## src/rtl/uc_microc.sv

```systemverilog
// ---------------------------------------------------------------------------
// uc_microc -- control unit for the microc single-cycle datapath.
//
// Decodes the 6-bit opcode (plus the registered zero flag) into the datapath
// control signals with zero latency, and keeps a small amount of state:
// a RUN/HALT state machine, a sticky illegal-opcode flag and, optionally,
// two performance counters.
//
// Ports:
//   clk          in   system clock, all state updates on the rising edge
//   reset        in   asynchronous active-low reset
//   Opcode[5:0]  in   opcode field of the current instruction
//   z            in   registered zero flag from the datapath
//   s_inc        out  1 = PC+1, 0 = PC loads the jump address
//   s_inm        out  1 = register-file write data from immediate
//   we3          out  register-file write enable
//   wez          out  zero-flag write enable
//   Op[2:0]      out  ALU operation select
//   halted       out  1 while in HALT
//   illegal      out  sticky: an undefined opcode was executed
//   instr_count  out  executed-instruction counter (saturating)
//   jump_count   out  taken-jump counter (wrapping)
//
// Configuration macro:
//   UC_PERF_CNT_EN  when defined, instr_count and jump_count are real
//                   counters; otherwise both are tied to zero and no
//                   counter flops exist.
// ---------------------------------------------------------------------------
module uc_microc (
  input  logic        clk,
  input  logic        reset,
  input  logic [5:0]  Opcode,
  input  logic        z,
  output logic        s_inc,
  output logic        s_inm,
  output logic        we3,
  output logic        wez,
  output logic [2:0]  Op,
  output logic        halted,
  output logic        illegal,
  output logic [15:0] instr_count,
  output logic [7:0]  jump_count
);

  typedef enum logic {
    ST_RUN  = 1'b0,
    ST_HALT = 1'b1
  } state_t;

  localparam logic [5:0] OPC_J    = 6'b000000;
  localparam logic [5:0] OPC_JZ   = 6'b000001;
  localparam logic [5:0] OPC_JNZ  = 6'b000010;
  localparam logic [5:0] OPC_HALT = 6'b111111;

  state_t state_q, state_d;
  logic   illegal_q, illegal_d;

  // Decoded controls before gating by state/reset.
  logic       dec_s_inc;
  logic       dec_s_inm;
  logic       dec_we3;
  logic       dec_wez;
  logic [2:0] dec_op;
  logic       dec_halt;
  logic       dec_illegal;

  // Outputs are only live while the reset pin is released and we are in
  // RUN; looking at the reset pin directly keeps the controls at zero
  // during reset regardless of the opcode on the bus.
  logic run_active;

  assign run_active = reset && (state_q == ST_RUN);

  // Pure opcode decode. The HALT encoding lives inside the ALU range
  // (1xxxxx), so it is tested first.
  always_comb begin
    dec_s_inc   = 1'b0;
    dec_s_inm   = 1'b0;
    dec_we3     = 1'b0;
    dec_wez     = 1'b0;
    dec_op      = 3'b000;
    dec_halt    = 1'b0;
    dec_illegal = 1'b0;

    if (Opcode == OPC_HALT) begin
      dec_halt = 1'b1;
    end else if (Opcode[5]) begin
      dec_s_inc = 1'b1;
      dec_we3   = 1'b1;
      dec_wez   = 1'b1;
      dec_op    = Opcode[4:2];
    end else if (Opcode[4]) begin
      dec_s_inc = 1'b1;
      dec_s_inm = 1'b1;
      dec_we3   = 1'b1;
    end else if (Opcode == OPC_J) begin
      dec_s_inc = 1'b0;
    end else if (Opcode == OPC_JZ) begin
      dec_s_inc = ~z;
    end else if (Opcode == OPC_JNZ) begin
      dec_s_inc = z;
    end else begin
      // 000011..001111: undefined, executed as a NOP.
      dec_s_inc   = 1'b1;
      dec_illegal = 1'b1;
    end
  end

  always_comb begin
    s_inc = run_active & dec_s_inc;
    s_inm = run_active & dec_s_inm;
    we3   = run_active & dec_we3;
    wez   = run_active & dec_wez;
    Op    = run_active ? dec_op : 3'b000;
  end

  // Next-state logic: HALT is absorbing, only reset brings us back.
  always_comb begin
    state_d   = state_q;
    illegal_d = illegal_q;
    if (state_q == ST_RUN) begin
      if (dec_halt) begin
        state_d = ST_HALT;
      end
      if (dec_illegal) begin
        illegal_d = 1'b1;
      end
    end
  end

  always_ff @(posedge clk or negedge reset) begin
    if (!reset) begin
      state_q   <= ST_RUN;
      illegal_q <= 1'b0;
    end else begin
      state_q   <= state_d;
      illegal_q <= illegal_d;
    end
  end

  assign halted  = (state_q == ST_HALT);
  assign illegal = illegal_q;

`ifdef UC_PERF_CNT_EN
  logic [15:0] instr_count_q, instr_count_d;
  logic [7:0]  jump_count_q, jump_count_d;
  logic        is_jump_opc;
  logic        jump_taken;

  // J/JZ/JNZ are 0000xx with xx != 11; a taken jump is one of those with
  // the PC not incrementing. HALT also has s_inc=0 but is excluded here.
  assign is_jump_opc = (Opcode[5:2] == 4'b0000) && (Opcode[1:0] != 2'b11);
  assign jump_taken  = run_active && is_jump_opc && !dec_s_inc;

  // Every edge spent in RUN retires one instruction, including the HALT
  // itself; the count sticks at all-ones instead of wrapping.
  always_comb begin
    instr_count_d = instr_count_q;
    jump_count_d  = jump_count_q;
    if (run_active && (instr_count_q != 16'hFFFF)) begin
      instr_count_d = instr_count_q + 16'd1;
    end
    if (jump_taken) begin
      jump_count_d = jump_count_q + 8'd1;
    end
  end

  always_ff @(posedge clk or negedge reset) begin
    if (!reset) begin
      instr_count_q <= 16'd0;
      jump_count_q  <= 8'd0;
    end else begin
      instr_count_q <= instr_count_d;
      jump_count_q  <= jump_count_d;
    end
  end

  assign instr_count = instr_count_q;
  assign jump_count  = jump_count_q;
`else
  assign instr_count = 16'd0;
  assign jump_count  = 8'd0;
`endif

endmodule

```

## config.mk

```make
export PLATFORM = ihp-sg13g2
export DESIGN_NAME = uc_microc
export DESIGN_NICKNAME = d
export VERILOG_FILES = /design/src/rtl/uc_microc.sv
export SDC_FILE = /design/constraint.sdc
export NUM_CORES = 1
export LEC_CHECK = 0
export ABC_AREA = 1
export BUFFER_PORTS_ARGS = -buffer_cell sg13g2_buf_2
export CELL_PAD_IN_SITES_DETAIL_PLACEMENT = 0
export CELL_PAD_IN_SITES_GLOBAL_PLACEMENT = 1
export CORE_AREA = 24 24 87 90
export DETAILED_ROUTE_END_ITERATION = 6
export DIE_AREA = 0 0 111 114
export PLACE_DENSITY = 0.6
export SYNTH_ARGS = -nofsm -noshare
export SYNTH_HDL_FRONTEND = slang
export SYNTH_SLANG_ARGS = --single-unit
```

## constraint.sdc

```tcl
create_clock -name clk -period 0.8 [get_ports clk]
set_clock_uncertainty 0.1 [all_clocks]
set_input_delay 0 -clock clk [delete_from_list [all_inputs] [get_ports clk]]
set_output_delay 0 -clock clk [all_outputs]
set_load 0.005 [all_outputs]
```

# Word level (Yosys, flattened, before mapping)
# Index checks and enable logic that the tools add are counted.
# Widths: inputs -> output; s select.
# classes
n_eq_ne,3
muxes,25
bitwise_logic,6
reduce_logical,3
# op_table
cell,count
$mux 1,22
$mux 3,3
$eq 6x1->1 const B,1
$eq 6x2->1 const B,1
$eq 6x6->1 const B,1
$logic_not 6->1,1
$and 1x1->1,4
$not 1->1,2
$reduce_and 2->1,1
$logic_and 1x1->1,1
# totals
reg_bits,2
input_bits,9
out_inout_bits,33
elab_cells,39

# Logic depth before layout (Yosys ltp)
# Gate-level depths: netlist (run 1).
# logic_depth
ltp_word,8
depth_mapped,5
mapped_depth_nobuf,5

# Worst setup path after synthesis (run 1)
# OpenSTA, ideal clock, no wires.
# synth_timing
path_type,register -> register
start,"reg state_q, in the netlist halted"
end,"reg illegal_q, in the netlist illegal"
setup_ns,0.116
t_arrival_ns,0.410
required_ns,0.584
setup_slack_ns,0.174
stages_incl_launch_ff,5
path_buffers,0
period_less_slack_ns,0.626
path_cell_list,dfrbpq_1 -> inv_4 -> nand2_2 -> nor2_2 -> a21o_1
# synth_via
elab_chain_len,2
# synth_rtl
item,line,text
start: declaration,55,"state_t state_q, state_d;"
start signal: assignment,136,state_q <= state_d;
$not 1->1 (no line),--,
$reduce_and 2->1 (no line),--,
end signal: assignment,137,illegal_q <= illegal_d;
end: declaration,56,"logic illegal_q, illegal_d;"
# Every way passes these cells.
# A chain may end at the register's enable or synchronous reset.

# Worst setup path in the final report (run 1)
# layout_timing
start,"reg state_q, in the netlist halted"
end,out Op[2]
# layout_via
elab_chain_len,3
# layout_rtl
item,line,text
$not 1->1 (no line),--,
$logic_and 1x1->1,72,assign run_active = reset && (state_q == ST_RUN);
$mux 3,114,Op = run_active ? dec_op : 3'b000;
end: declaration,38,"output logic [2:0] Op,"
# Every way passes these cells.

==> impl_metrics.ini, run 1 <==
[pwr]
total_power_mw = 0.295
p_per_area_nw_per_um2 = 367
p_int_mw = 0.220
leakage_nw = 186
power.share.sequential_pct = 43.5
combPwrFrac_pct = 20.3
clkPwrFrac_pct = 36.2
swShare_pct = 25.6
p_sw_mw = 0.0756
ir_worst_vdd_v = 0.000405

[floorplan]
die-area_um2 = 12700
core_area_um2 = 3800
start_util_pct = 15.3
die_h_um = 114
pin_count = 42
num_tap_cells = 0
die_w_um = 111
rows = 16

[cts]
clockBufferDepth = 2
clk_latency_ps = 130
cts.clk_slew.worst_paths_ps = 20
cts_buffers = 3
cts_root_buf = buf_2
cts_tree = done
h-tree-depth = 1
cts_sinks = 2

[place]
gp_congestion = 0.502
dp.final_hpwl_um = 1790
placed_cell_area_um2 = 728
placedCellCount = 77
port_buffers = 17

[final_layout]
n_antenna_cell = 0
layout_commonest_cell = tielo
finalNonFillerCells = 83
final_cell_mix = 24 x tielo, 20 x buf_2, 6 x nand2_1
drive_above_1_share_pct = 39.8
area_growth_pct = 38.8
final_design_area_no_fill_um2 = 806
layout.nets = 94
fillers = 295

[setup_path]
cp-startpoint = halted$_DFF_PN0_
cp.required_ps = 700
cp-start-kind = flip-flop
critical_path_class = flip-flop to output pin
arrival_ps = 720
cp_max_fo = 5
endpoint_kind = output pin
r2r_start = halted$_DFF_PN0_
reg2reg_depth = 5

[run_status]
violations = setup timing
status = finished with violations

[routing]
vias = 300
ant_nets = 0
vias_per_cell = 3.61
drt-pass1-iter-count = 2
route.detailed.drc = 0
avgRoutedWirePerCell_um = 24.0
routed_wl_um = 1990
drt_iter0_drc = 7

[global_routing]
antenna_found_initial = 0
grt_busiest_layer = Metal2
grt_max_degree = 6
grt.metal2_usage_pct = 6.05
grt_pass1_wl_um = 2640
grt_use_metal3_pct = 2.84
use_metal4_pct = 0
grt-ovfl-total = 0
grt_pass1_vias = 334
gr-usage-all-layers_pct = 2.11

[hold_path]
holdCritStartpoint = Opcode[4]
hold_path_class = input port to flip-flop
whs_path_depth = 5

[yosys]
synthCells = 61
syn-cell-area_um2 = 581
synth_seq_cells = 2
syn_avg_cell_area_um2 = 9.52
yosysUniqueCellTypes = 18
yosysWarnings = 1
seq_area_frac_synth_pct = 16.9

[timing]
worst_pin_slew_ps = 125
whs_ps = 35.4
drv_slew = 0
grt_setup_unrepaired = yes
drv_fanout = 0
timing.final.ws_setup_ps = -15.9
min_period_over_period_pct = 102
fmax_mhz = 1230
hold_violations = 0
relSlewSlack_pct = 95.0
min_period_ps = 816
setup_viol = 3
fin_setup_tns_ps = -31.9

[run]
cap_viol_max_count = 0
==> cell type report <==
type	instances	area (um2)	area share, %
Tie cell	24	174	21.6
Sequential cell	2	99.8	12.4
Multi-Input combinational cell	28	279	34.7
Timing Repair Buffer	20	185	23.0
Inverter	6	39.9	4.95
Clock buffer	3	27.2	3.38
==> kinds of logic (layout without fill, tap and decap cells) <==
logic type / count (synthesis) / in the layout / synth area share [%]
buf+inv: 30 / 29 / 36.9
simple gates: 26 / 26 / 41.3
compound gates: 2 / 2 / 3.75
flops: 2 / 2 / 16.9
other cells: 1 / 24 / 1.25
==> flip-flops by register name, summed over array words and instances (netlist names) <==
register and cells:
halted 1, illegal 1
==> critical path, stage by stage (launching register included) <==
cell and delay, ps:
dfrbpq_2 190, inv_4 30, nand2_2 50, nand2b_2 150, nor3_2 80, buf_2 100
==> power by group through the flow <==
stage	registers (mW)	clock network [mW]	logic (mW)
2_1_floorplan	0.129	0	0.0477
3_3_place_gp	0.129	0	0.0489
3_5_place_dp	0.129	0	0.0485
4_1_cts	0.129	0.110	0.0527
5_1_grt	0.129	0.116	0.0710
6_report	0.129	0.107	0.0599
==> routing by layer <==
layer | vias to the layer above | routed length (um)
Metal4 | 0 | 0
Metal5 | - | 0
Metal2 | 115 | 1250
Metal1 | 185 | -
Metal3 | 0 | 741
==> final timing paths <==
path | end | slack, ps
max in group asynchronous | illegal$_DFFE_PN0P_ | 230
min in group asynchronous | halted$_DFF_PN0_ | 350
max | Op[2] | -20
min reg2reg | illegal$_DFFE_PN0P_ | 180
max reg2reg | illegal$_DFFE_PN0P_ | 80
min | halted$_DFF_PN0_ | 40
==> per-stage QoR <==
stage / setup WS [ps] / util [%]
after global placement: 94.1 / 19.1
after detailed placement: 86.5 / 19.1
after global routing: -84.3 / 21.2
after CTS: -26.7 / 21.2
final: -15.9 / 21.2
after floorplan: 174 / -
==> cells in the mapped netlist <==
cell | n | area share (%)
buf_1 | 24 | 30
nor2b_1 | 2 | 3.1
nand3_1 | 2 | 3.1
nor2_2 | 2 | 3.8
a21oi_1 | 1 | 1.6
a21o_1 | 1 | 2.2
nand2_1 | 6 | 7.5
inv_2 | 1 | 1.3
nor2_1 | 5 | 6.3
nor3_1 | 3 | 4.7
nand2_2 | 3 | 5.6
nand4_1 | 1 | 1.9
nor3_2 | 1 | 2.8
inv_1 | 4 | 3.8
dfrbpq_1 | 2 | 17
tielo | 1 | 1.3
nand2b_2 | 1 | 2.5
inv_4 | 1 | 1.9
==> what timing repair did <==
item	CTS	global route
pin swaps	1	1
endpoints found under the setup margin	6	7
endpoints found under the hold margin	2	0
hold buffers	1	0
setup buffers	2	0
gates resized for setup	4	0
Note: power is estimated with default switching activity, not from simulation.
==> run 2: changes to the inputs <==
- RECOVER_POWER: default -> 50
- SLEW_MARGIN: default -> 20
==> run 2 against run 1 <==
Clock power about the same. Clock-buffer cell count unchanged. Critical endpoint unchanged. The run still ends with setup timing unresolved. Worst hold slack hardly changed. Utilization about the same. First-iteration DRC count up 14%. Non-clock buffer count did not move. Via count is 0.33% higher. Die area is the same. Cell count stayed put.
==> impl_metrics.ini, run 2 (synthesized netlist as in run 1, its figures left out) <==
[timing]
fmax_mhz = 1230
min_period_ps = 816
relSlewSlack_pct = 95.0
setup_viol = 3
worst_pin_slew_ps = 125
drv_slew = 0
drv_fanout = 0
timing.final.ws_setup_ps = -15.9
hold_violations = 0
grt_setup_unrepaired = yes
min_period_over_period_pct = 102

[floorplan]
core_area_um2 = 3800
start_util_pct = 15.3
die_w_um = 111
die-area_um2 = 12700
die_h_um = 114
num_tap_cells = 0
pin_count = 42
rows = 16

[final_layout]
n_antenna_cell = 0
drive_above_1_share_pct = 38.6
fillers = 294
final_design_area_no_fill_um2 = 804
layout.nets = 94
final_util_pct = 21.1
area_growth_pct = 38.4
layout_commonest_cell = tielo
final_cell_mix = 24 x tielo, 19 x buf_2, 6 x nand2_1

[cts]
cts_root_buf = buf_2
cts_tree = done
cts_buffers = 3
h-tree-depth = 1
cts.clk_slew.worst_paths_ps = 20
cts_sinks = 2
clk_latency_ps = 130
clockBufferDepth = 2

[place]
port_buffers = 17
pre_cts_ws_ps = 86.5
gp_congestion = 0.502
placed_cell_area_um2 = 728
dp.final_hpwl_um = 1790

[hold_path]
hold_path_class = input port to flip-flop
whs_path_depth = 5
holdCritStartpoint = Opcode[4]
min_to = halted$_DFF_PN0_

[setup_path]
r2r_setup_slack_ps = 80
reg2reg_depth = 5
cp.required_ps = 700
rr_endpoint = illegal$_DFFE_PN0P_
critical_path_class = flip-flop to output pin
endpoint_kind = output pin
cp-start-kind = flip-flop
arrival_ps = 720
cp_max_fo = 5
r2r_start = halted$_DFF_PN0_

[routing]
route.detailed.drc = 0
vias_per_cell = 3.63
ant_nets = 0
drt-pass1-iter-count = 2
drt_iter0_drc = 8
routed_wl_um = 1990
avgRoutedWirePerCell_um = 24.0
vias = 301

[run]
cap_viol_max_count = 0

[pwr]
total_power_mw = 0.295
ir_worst_vdd_v = 0.000405
leakage_nw = 187
p_per_area_nw_per_um2 = 368

[global_routing]
grt_pass1_wl_um = 2640
grt_max_degree = 6
gr-usage-all-layers_pct = 2.11
grt-ovfl-total = 0
antenna_found_initial = 0
grt_pass1_vias = 334

[run_status]
violations = setup timing
status = finished with violations
==> run 2: power by group <==
part / switching (mW) / internal, mW
logic: 0.0415 / 0.0184
registers: 0 / 0.129
clock network: 0.0342 / 0.0726
==> run 2: area by class of cell <==
cell class | instances | area [um2] | area share [%]
clock buffers | 3 | 27.2 | 3.39
inverters | 6 | 39.9 | 4.97
multi-input cells | 28 | 279 | 34.8
flip-flops and latches | 2 | 99.8 | 12.4
tie cells | 24 | 174 | 21.7
repair buffers | 20 | 183 | 22.8
==> run 2: worst max path at each step <==
stage,start,endpoint,cells past startpoint
3_5_place_dp,halted$_DFF_PN0_,Op[0],5
4_1_cts,halted$_DFF_PN0_,Op[0],5
2_1_floorplan,halted$_DFF_PN0_,illegal$_DFFE_PN0P_,4
5_1_grt,halted$_DFF_PN0_,Op[0],5
6_report,halted$_DFF_PN0_,Op[2],5
3_3_place_gp,halted$_DFF_PN0_,Op[0],5
==> run 2: critical path, stage by stage (launching register included) <==
cell and delay, ps:
dfrbpq_2 190, inv_4 30, nand2_2 50, nand2b_2 150, nor3_2 80, buf_2 100
==> run 2: per-layer routing <==
| layer | vias up | global-route usage (%) | wire length, um |
|---|---|---|---|
| Metal1 | 185 | - | - |
| Metal4 | 0 | 0 | 0 |
| Metal5 | - | 0 | 0 |
| Metal2 | 116 | 6.05 | 1250 |
| Metal3 | 0 | 2.84 | 739 |
==> run 2: per-stage QoR <==
step | cells | setup TNS (ps) | hold WS (ps)
6_report | 83 | -31.9 | 35.4
4_1_cts | 83 | -98.9 | 35.4
5_1_grt | 83 | -422 | 66.4
3_3_place_gp | 77 | 0 | 88.5
2_1_floorplan | 84 | 0 | -71.2
3_5_place_dp | 77 | 0 | 86.2
==> run 2: repair_timing <==
item / CTS / global route
setup buffers: 2 / 0
pin swaps: 1 / 1
resized for setup: 4 / 0
hold buffers: 1 / 0
endpoints found under the hold margin: 2 / 0
setup endpoints to repair: 6 / 7
==> run 3: changes to the inputs <==
- ABC_AREA: 1 -> default
- PLACE_DENSITY: 0.6 -> 0.58
==> run 3 against run 2 <==
Flip-flop and latch count stayed put. Highest routed layer unchanged. Largest cell class unchanged. Via count stayed put. Largest power group unchanged. The flow finishes with violations (hold timing, setup timing). Register-to-register slack hardly changed. Critical path type unchanged.
==> impl_metrics.ini, run 3 <==
[pwr]
swShare_pct = 25.9
p_sw_mw = 0.0785
leakage_nw = 190
clkPwrFrac_pct = 36.9
power.share.sequential_pct = 43.8
ir_worst_vdd_v = 0.00203
combPwrFrac_pct = 19.4
p_int_mw = 0.224
p_per_area_nw_per_um2 = 398

[cts]
clockBufferDepth = 2
cts_root_buf = buf_2
h-tree-depth = 1
cts.clk_slew.worst_paths_ps = 20
cts_sinks = 2
clk_latency_ps = 130
cts_buffers = 3
cts_tree = done
holdBufCountCts = 1

[global_routing]
grt_max_degree = 6
grt-ovfl-total = 0
grt_pass1_vias = 338
gr-usage-all-layers_pct = 2.18
antenna_found_initial = 0
grt_pass1_wl_um = 2640

[yosys]
syn-cell-area_um2 = 486
yosysMostFrequentCell = buf_1
yosysWarnings = 1
synth_top_area_cell = buf_1
yosys-top-cells-count = 24 x buf_1, 5 x inv_1, 4 x nor2_1, 4 x nor3_1, 3 x o21ai_1
seq_area_frac_synth_pct = 20.1
synth_seq_cells = 2
netlist.area_leader.share_pct = 35.8
synthCells = 52
yosysUniqueCellTypes = 15
syn_avg_cell_area_um2 = 9.35
synth_area_leaders = buf_1 36%, dfrbpq_1 20%, nor3_1 7.5%, nor2_1 6.0%, inv_1 5.6%
ys.flop_type = dfrbpq_1

[place]
gp_congestion = 0.532
dp.final_hpwl_um = 1760
port_buffers = 17
pre_cts_ws_ps = 16.1
placed_cell_area_um2 = 640

[run_status]
violations = hold timing, setup timing
status = finished with violations

[timing]
hold_violations = 1
drv_slew = 0
min_period_over_period_pct = 106
drv_fanout = 0
min_period_ps = 848
relSlewSlack_pct = 93.4
worst_pin_slew_ps = 165
grt_setup_unrepaired = yes
fin_setup_tns_ps = -193
timing.final.ws_setup_ps = -48.1
setup_viol = 7
whs_ps = -7.04
fmax_mhz = 1180

[final_layout]
area_growth_pct = 56.3
final-seq-area_um2 = 99.8
final_util_pct = 20.0
final_cell_mix = 24 x tielo, 20 x buf_2, 6 x buf_1
layout.nets = 89
final_design_area_no_fill_um2 = 760
fillers = 294
drive_above_1_share_pct = 35.9
layout_commonest_cell = tielo
n_antenna_cell = 0
multiInputGateArea_um2 = 218

[setup_path]
cp.required_ps = 700
crit_slowest_cell = dfrbpq_2
critical_path_class = flip-flop to output pin
arrival_ps = 750
cp-start-kind = flip-flop
cp_max_fo = 3
endpoint_kind = output pin
path_cells = nor2b_2 > o21ai_1 > buf_1 > nor3_2 > buf_2
cp_slowest_stage_delay_ps = 180

[routing]
ant_nets = 0
routed_wl_um = 2060
avgRoutedWirePerCell_um = 26.4
vias_per_cell = 3.86
route.detailed.drc = 0
drt_iter0_drc = 9
vias = 301
drt-pass1-iter-count = 3

[floorplan]
die_w_um = 111
core_area_um2 = 3800
die-area_um2 = 12700
pin_count = 42
num_tap_cells = 0
die_h_um = 114
rows = 16
start_util_pct = 12.8

[hold_path]
hold_path_class = input port to flip-flop

[run]
cap_viol_max_count = 0
[run 3: cell count changes after synthesis, moves of 2 or more]
cell / before / now
o21ai_1: 0 / 3
nand2_2: 3 / 0
nand3_1: 2 / 0
nand2_1: 6 / 2
nor2_2: 2 / 0
[run 3: cells by family after synthesis]
| family | Yosys count | share of synthesized area, % |
|---|---|---|
| AOI/OAI and AO/OA | 5 | 10.1 |
| other | 1 | 1.49 |
| and+or+nand+nor | 15 | 26.9 |
| buffers and inverters | 29 | 41.4 |
| DFF | 2 | 20.1 |
[run 3: routing by layer]
layer	GRT usage, %	vias to the layer above	wire length (um)
Metal4	0	0	0
Metal1	-	169	-
Metal2	4.24	132	899
Metal5	0	-	0
Metal3	4.40	0	1160
[run 3: final cells by class]
class                      instances  area share (%)
inverter                           5            3.58
sequential                         2            13.1
multi-input combinational         20            28.6
tie                               24            22.9
clock buffer                       3            3.58
timing repair buffer              24            28.2
[run 3: power groups by stage]
| stage | Combinational [mW] | Clock (mW) | Sequential (mW) |
|---|---|---|---|
| after CTS | 0.0520 | 0.113 | 0.132 |
| after global placement | 0.0456 | 0 | 0.133 |
| final | 0.0586 | 0.112 | 0.132 |
| after global routing | 0.0680 | 0.123 | 0.132 |
| after detailed placement | 0.0460 | 0 | 0.133 |
| after floorplan | 0.0450 | 0 | 0.133 |
[run 3: what timing repair did]
action                                  4_1_cts  5_1_grt
pin swaps                                     1        0
setup buffers                                 4        2
endpoints found under the hold margin         3        1
resized for setup                             8        2
endpoints found under the setup margin        6        7
[run 3: path summary, 6_finish.rpt]
check	endpoint	cells past startpoint	from	slack, ps
min in group asynchronous	illegal$_DFFE_PN0P_	2	reset	340
worst min-delay path	halted$_DFF_PN0_	3	Opcode[3]	-7
worst min register to register	illegal$_DFFE_PN0P_	1	illegal$_DFFE_PN0P_	190
worst max-delay path	Op[2]	5	halted$_DFF_PN0_	-50
max in group asynchronous	halted$_DFF_PN0_	2	reset	240
worst max register to register	illegal$_DFFE_PN0P_	3	halted$_DFF_PN0_	80
[run 3: worst max-delay path, delay by kind of cell (launching register included)]
kind            cells  cell delay (ps)
flops               1              180
compound gates      1               90
simple gates        2              140
buf+inv             2              200
[run 3: stage by stage]
step | std cells | total power [mW]
floorplan | 75 | 0.178
global placement | 69 | 0.178
global route | 78 | 0.324
finish | 78 | 0.303
CTS | 77 | 0.297
detailed placement | 69 | 0.179
